File: src/rtl/display_pkg.sv
// Shared definitions for the double-buffered display frame loader.
package display_pkg;
  localparam int ROWS_DEFAULT = 64;

  typedef enum logic [1:0] {
    IDLE      = 2'd0,
    LOAD      = 2'd1,
    WAIT_SWAP = 2'd2
  } state_t;
endpackage

File: src/rtl/row_load_counter.sv
// Row index for back-bank loads: synchronous clear beats enable; terminal flags the last row.
module row_load_counter #(
  parameter int W = 6
) (
  input  logic         clk,
  input  logic         rst_n,
  input  logic         clear,
  input  logic         enable,
  output logic [W-1:0] count,
  output logic         terminal
);
  // Row count is a power of two, so the last row is all ones.
  assign terminal = &count;

  always_ff @(posedge clk or negedge rst_n) begin
    if (!rst_n) begin
      count <= '0;
    end else if (clear) begin
      count <= '0;
    end else if (enable) begin
      count <= count + W'(1);
    end
  end
endmodule

File: src/rtl/frame_swap_scheduler.sv
// Loads each new frame into the back bank row by row, then swaps banks on the display's frame_end.
module frame_swap_scheduler
  import display_pkg::*;
#(
  parameter int ROWS   = ROWS_DEFAULT,
  parameter int DROP_W = 8
) (
  input  logic                    clk,
  input  logic                    rst_n,
  input  logic                    frame_ready,
  input  logic                    frame_end,
  input  logic                    load_stall,
  output logic                    load_en,
  output logic [$clog2(ROWS)-1:0] load_row,
  output logic                    wr_bank,
  output logic                    front_bank,
  output logic                    swap_pulse,
  output logic                    busy,
  output logic [DROP_W-1:0]       drop_count
);
  localparam int RW = $clog2(ROWS);

  state_t state;
  logic   pending;
  logic   row_last;
  logic   last_write;
  logic   row_clear;
  logic   drop_inc;

  assign load_en    = (state == LOAD) && !load_stall;
  assign busy       = (state != IDLE);
  assign wr_bank    = ~front_bank;
  assign last_write = load_en && row_last;

  // Every entry into LOAD starts from row 0, including back-to-back reloads.
  assign row_clear  = (frame_ready && (state != LOAD)) || last_write;

  // A frame is lost when it displaces a pending one, or replaces an unswapped loaded frame.
  assign drop_inc   = frame_ready &&
                      (((state == LOAD) && pending) || ((state == WAIT_SWAP) && !frame_end));

  row_load_counter #(.W(RW)) u_row (
    .clk      (clk),
    .rst_n    (rst_n),
    .clear    (row_clear),
    .enable   (load_en),
    .count    (load_row),
    .terminal (row_last)
  );

  always_ff @(posedge clk or negedge rst_n) begin
    if (!rst_n) begin
      state      <= IDLE;
      pending    <= 1'b0;
      front_bank <= 1'b0;
      swap_pulse <= 1'b0;
      drop_count <= '0;
    end else begin
      swap_pulse <= 1'b0;
      if (drop_inc && (drop_count != '1)) begin
        drop_count <= drop_count + DROP_W'(1);
      end
      case (state)
        IDLE: begin
          if (frame_ready) state <= LOAD;
        end
        LOAD: begin
          if (last_write) begin
            state   <= (pending || frame_ready) ? LOAD : WAIT_SWAP;
            pending <= 1'b0;
          end else if (frame_ready) begin
            pending <= 1'b1;
          end
        end
        WAIT_SWAP: begin
          if (frame_end) begin
            front_bank <= ~front_bank;
            swap_pulse <= 1'b1;
          end
          if (frame_ready) begin
            state <= LOAD;
          end else if (frame_end) begin
            state <= IDLE;
          end
        end
        default: state <= IDLE;
      endcase
    end
  end
endmodule

File: config.mk
export PLATFORM = ihp-sg13g2
export DESIGN_NAME = frame_swap_scheduler
export DESIGN_NICKNAME = d
export VERILOG_FILES = /design/src/rtl/display_pkg.sv /design/src/rtl/row_load_counter.sv /design/src/rtl/frame_swap_scheduler.sv
export SDC_FILE = /design/constraint.sdc
export NUM_CORES = 1
export LEC_CHECK = 0
export BUFFER_PORTS_ARGS = -buffer_cell sg13g2_buf_4
export CELL_PAD_IN_SITES_DETAIL_PLACEMENT = 0
export CELL_PAD_IN_SITES_GLOBAL_PLACEMENT = 1
export CORE_MARGIN = 20
export CORE_UTILIZATION = 42
export DETAILED_ROUTE_END_ITERATION = 10
export PLACE_DENSITY = 0.82
export SKIP_LAST_GASP = 1
export SYNTH_ARGS = -nofsm -noshare
export SYNTH_HDL_FRONTEND = slang
export SYNTH_SLANG_ARGS = --single-unit
File: constraint.sdc
create_clock -name clk -period 1.2 [get_ports clk]
set_clock_uncertainty 0.05 [all_clocks]
set_input_delay 0.18 -clock clk [delete_from_list [all_inputs] [get_ports clk]]
set_output_delay 0.18 -clock clk [all_outputs]
set_load 0.02 [all_outputs]
==> metrics <==
post-CTS setup repair buffer count=0; fmax=0.913 GHz; DR iter-0 viols=41; CTS tree=done; P_int=1.52 mW; H-tree depth=2; share of post-route cells with drive strength above 1=25.0%; pin count of the biggest net entering global routing=9; final WL=2.90 mm; Synth Area per Inst=17.2 sq um; Mapped Cells=101; Diodes inserted=0; post-layout util=56.0%; Netlist cell types=25; Flop pwr share=60.1%; Clk pwr share=10.5%; FF+latch count, synth=19; dpl hpwl=2.40 mm; Critical Path Source Type=flip-flop; post-synthesis sequential area ratio=53.6%; TritonCTS buffer count=5; sw frac=26.7%; Nets=142; worst-path maximum fanout=7; Tcrit/Tclk final=91.3%; I/O Buffers=23; Reg2Reg Depth=4; TritonRoute pass-1 iters=4; Final Hold Vio Count=0; post-route ant nets=0; crit-path cells=nand2b_2 > buf_2 > nor2_2 > buf_4; Worst EP required=0.97 ns; post-synth design cell area=1740 sq um; tap cells=0; CTS max path bufs=2; Comb pwr share=29.4%; Multi-input gate area=729 sq um; Power per Cell Area=958 nW/um^2; Max Slew Vio Count=0; Hold Path Stages=2; FP Rows=16; DR WL/cell=21.4 um; slew margin rel.=90.1%; Setup TNS Final=0 ns; syn_nets=106; Top FF cell, synth=dfrbpq_1; CTS Sinks=19; Tmin final=1.10 ns; P_sw=0.554 mW; die area=10900 sq um; maximum VDD drop=0.0117 V; total number of vias=765; pre-CTS WS=0.105 ns; GPL Wtd Cong=0.488; vias in the first global route=776; Worst Path Arrival=0.87 ns; Reg area=931 sq um; final setup vio count=0; Least-Margin Pin Slew=0.249 ns; status=finished clean; Starting Density=45.0%; Top-Level Pins=24; Crit Path Category=flip-flop to output pin; number of max-cap violations=0; synth warn=1; Crit-path slowest cell=dfrbpq_1; Area Growth Syn to Fin=24.6%; Die Y=104 um; leak pwr=119 nW; latest clock arrival within the worst-skew pair=0.19 ns; GR Overflow Total=0; worst min-delay path category=primary input to flip-flop; worst setup margin=0.104 ns; Core Region=3860 sq um; clock input transition at the sequential cells of the worst setup and hold paths=0.06 ns; final routed DRC violation total=0; overall global routing resource usage=4.19%; Die W=104 um; initial antenna violation count=0; Fill cells=212; first-pass GRT wire length=4.79 mm; unrepaired setup endpoints after global routing=no; CP endpoint kind=output pin; vias per cell=5.63; Critical Path Max Stage Delay=0.21 ns; max-fanout violation count=0; Root Buffer=buf_2
path summary, 6_finish.rpt:
check	from	endpoint	slack [ns]
max in group asynchronous	rst_n	drop_count[5]$_DFFE_PN0P_	0.68
setup reg to reg	state[1]$_DFFE_PN0P_	drop_count[6]$_DFFE_PN0P_	0.13
setup / recovery	state[1]$_DFFE_PN0P_	load_en	0.10
hold reg to reg	pending$_DFFE_PN0P_	pending$_DFFE_PN0P_	0.27
hold / removal	frame_ready	state[1]$_DFFE_PN0P_	0.1
min in group asynchronous	rst_n	drop_count[6]$_DFFE_PN0P_	0.12
sequential cells by signal, summed over array words and instances, names as in the netlist:
register / cells
drop_count: 8
u_row.count: 6
state: 2
front_bank: 1
pending: 1
swap_pulse: 1
placed cells by master, fill, tap and decap left out, types with 2 or more instances in the layout:
cell type	instances
a21oi_1	4
nand2_1	7
dfrbpq_1	19
inv_1	13
nor3_1	5
and2_1	3
xnor2_1	3
o21ai_1	8
buf_4	23
mux2_1	7
nand3_1	2
nor4_1	2
nor2_1	12
nand4_1	3
buf_1	6
buf_2	6
nor2b_1	2
layer usage:
layer / routed length [um] / up-vias / global-route usage, %
Metal5: 0 / - / 0
Metal4: 83 / 0 / 0
Metal2: 1630 / 330 / 11.0
Metal1: - / 424 / -
Metal3: 1190 / 11 / 6.36
logic make-up (layout without fill, tap and decap cells):
family                    count (synthesis)  count (layout)  share of synthesized area (%)
and+or+nand+nor                          43              43                           22.4
DFF                                      19              19                           53.6
AOI/OAI and AO/OA                        14              14                           7.63
buffers and inverters                    13              48                           4.60
muxes                                     8               8                           8.46
xor gates and xnor gates                  4               4                           3.34
cell usage after synthesis, drive strengths merged, types with 3 or more instances:
master,count,share of area [%]
mux2,8,8.5
nand2,7,2.9
o21ai,8,4.2
a21oi,4,2.1
dfrbpq,19,54
nand4,3,1.9
xnor2,3,2.5
nor4,3,2.5
inv,12,3.8
nor2,13,5.4
nor2b,3,1.8
nor3,5,2.6
and2,3,1.6
per-stage QoR:
step / instances / area [sq um] / hold slack, ns / total power, mW
after floorplan: 101 / 1740 / 0.189 / 1.56
after global placement: 130 / 2110 / 0.256 / 1.87
after detailed placement: 130 / 2110 / 0.257 / 1.89
after CTS: 136 / 2160 / 0.0902 / 2.10
after global routing: 136 / 2160 / 0.0739 / 2.18
final: 136 / 2160 / 0.0978 / 2.07
power groups by stage:
stage	Clock [mW]	Combinational, mW	Sequential, mW
2_1_floorplan	0	0.222	1.34
3_3_place_gp	0	0.616	1.26
3_5_place_dp	0	0.623	1.26
4_1_cts	0.225	0.626	1.25
5_1_grt	0.247	0.668	1.27
6_report	0.217	0.610	1.24
final cells by class:
type	count	area share, %
Sequential cell	19	43.0
Multi-Input combinational cell	69	33.7
Timing Repair Buffer	30	17.9
Inverter	12	3.02
Clock buffer	5	2.10
Clock inverter	1	0.252
worst max-delay path, delay by kind of cell, from the launching register on:
family | cells | cell delay [ns]
AND/OR/NAND/NOR | 2 | 0.22
buffers and inverters | 2 | 0.24
flip-flops | 1 | 0.21
timing repair:
action | CTS | global route
endpoints found under the setup margin | 1 | 0
resized for setup | 1 | 0
hold endpoints to repair | 0 | 0
hold buffers | 0 | 0
Note: power is estimated with default switching activity, not from simulation.
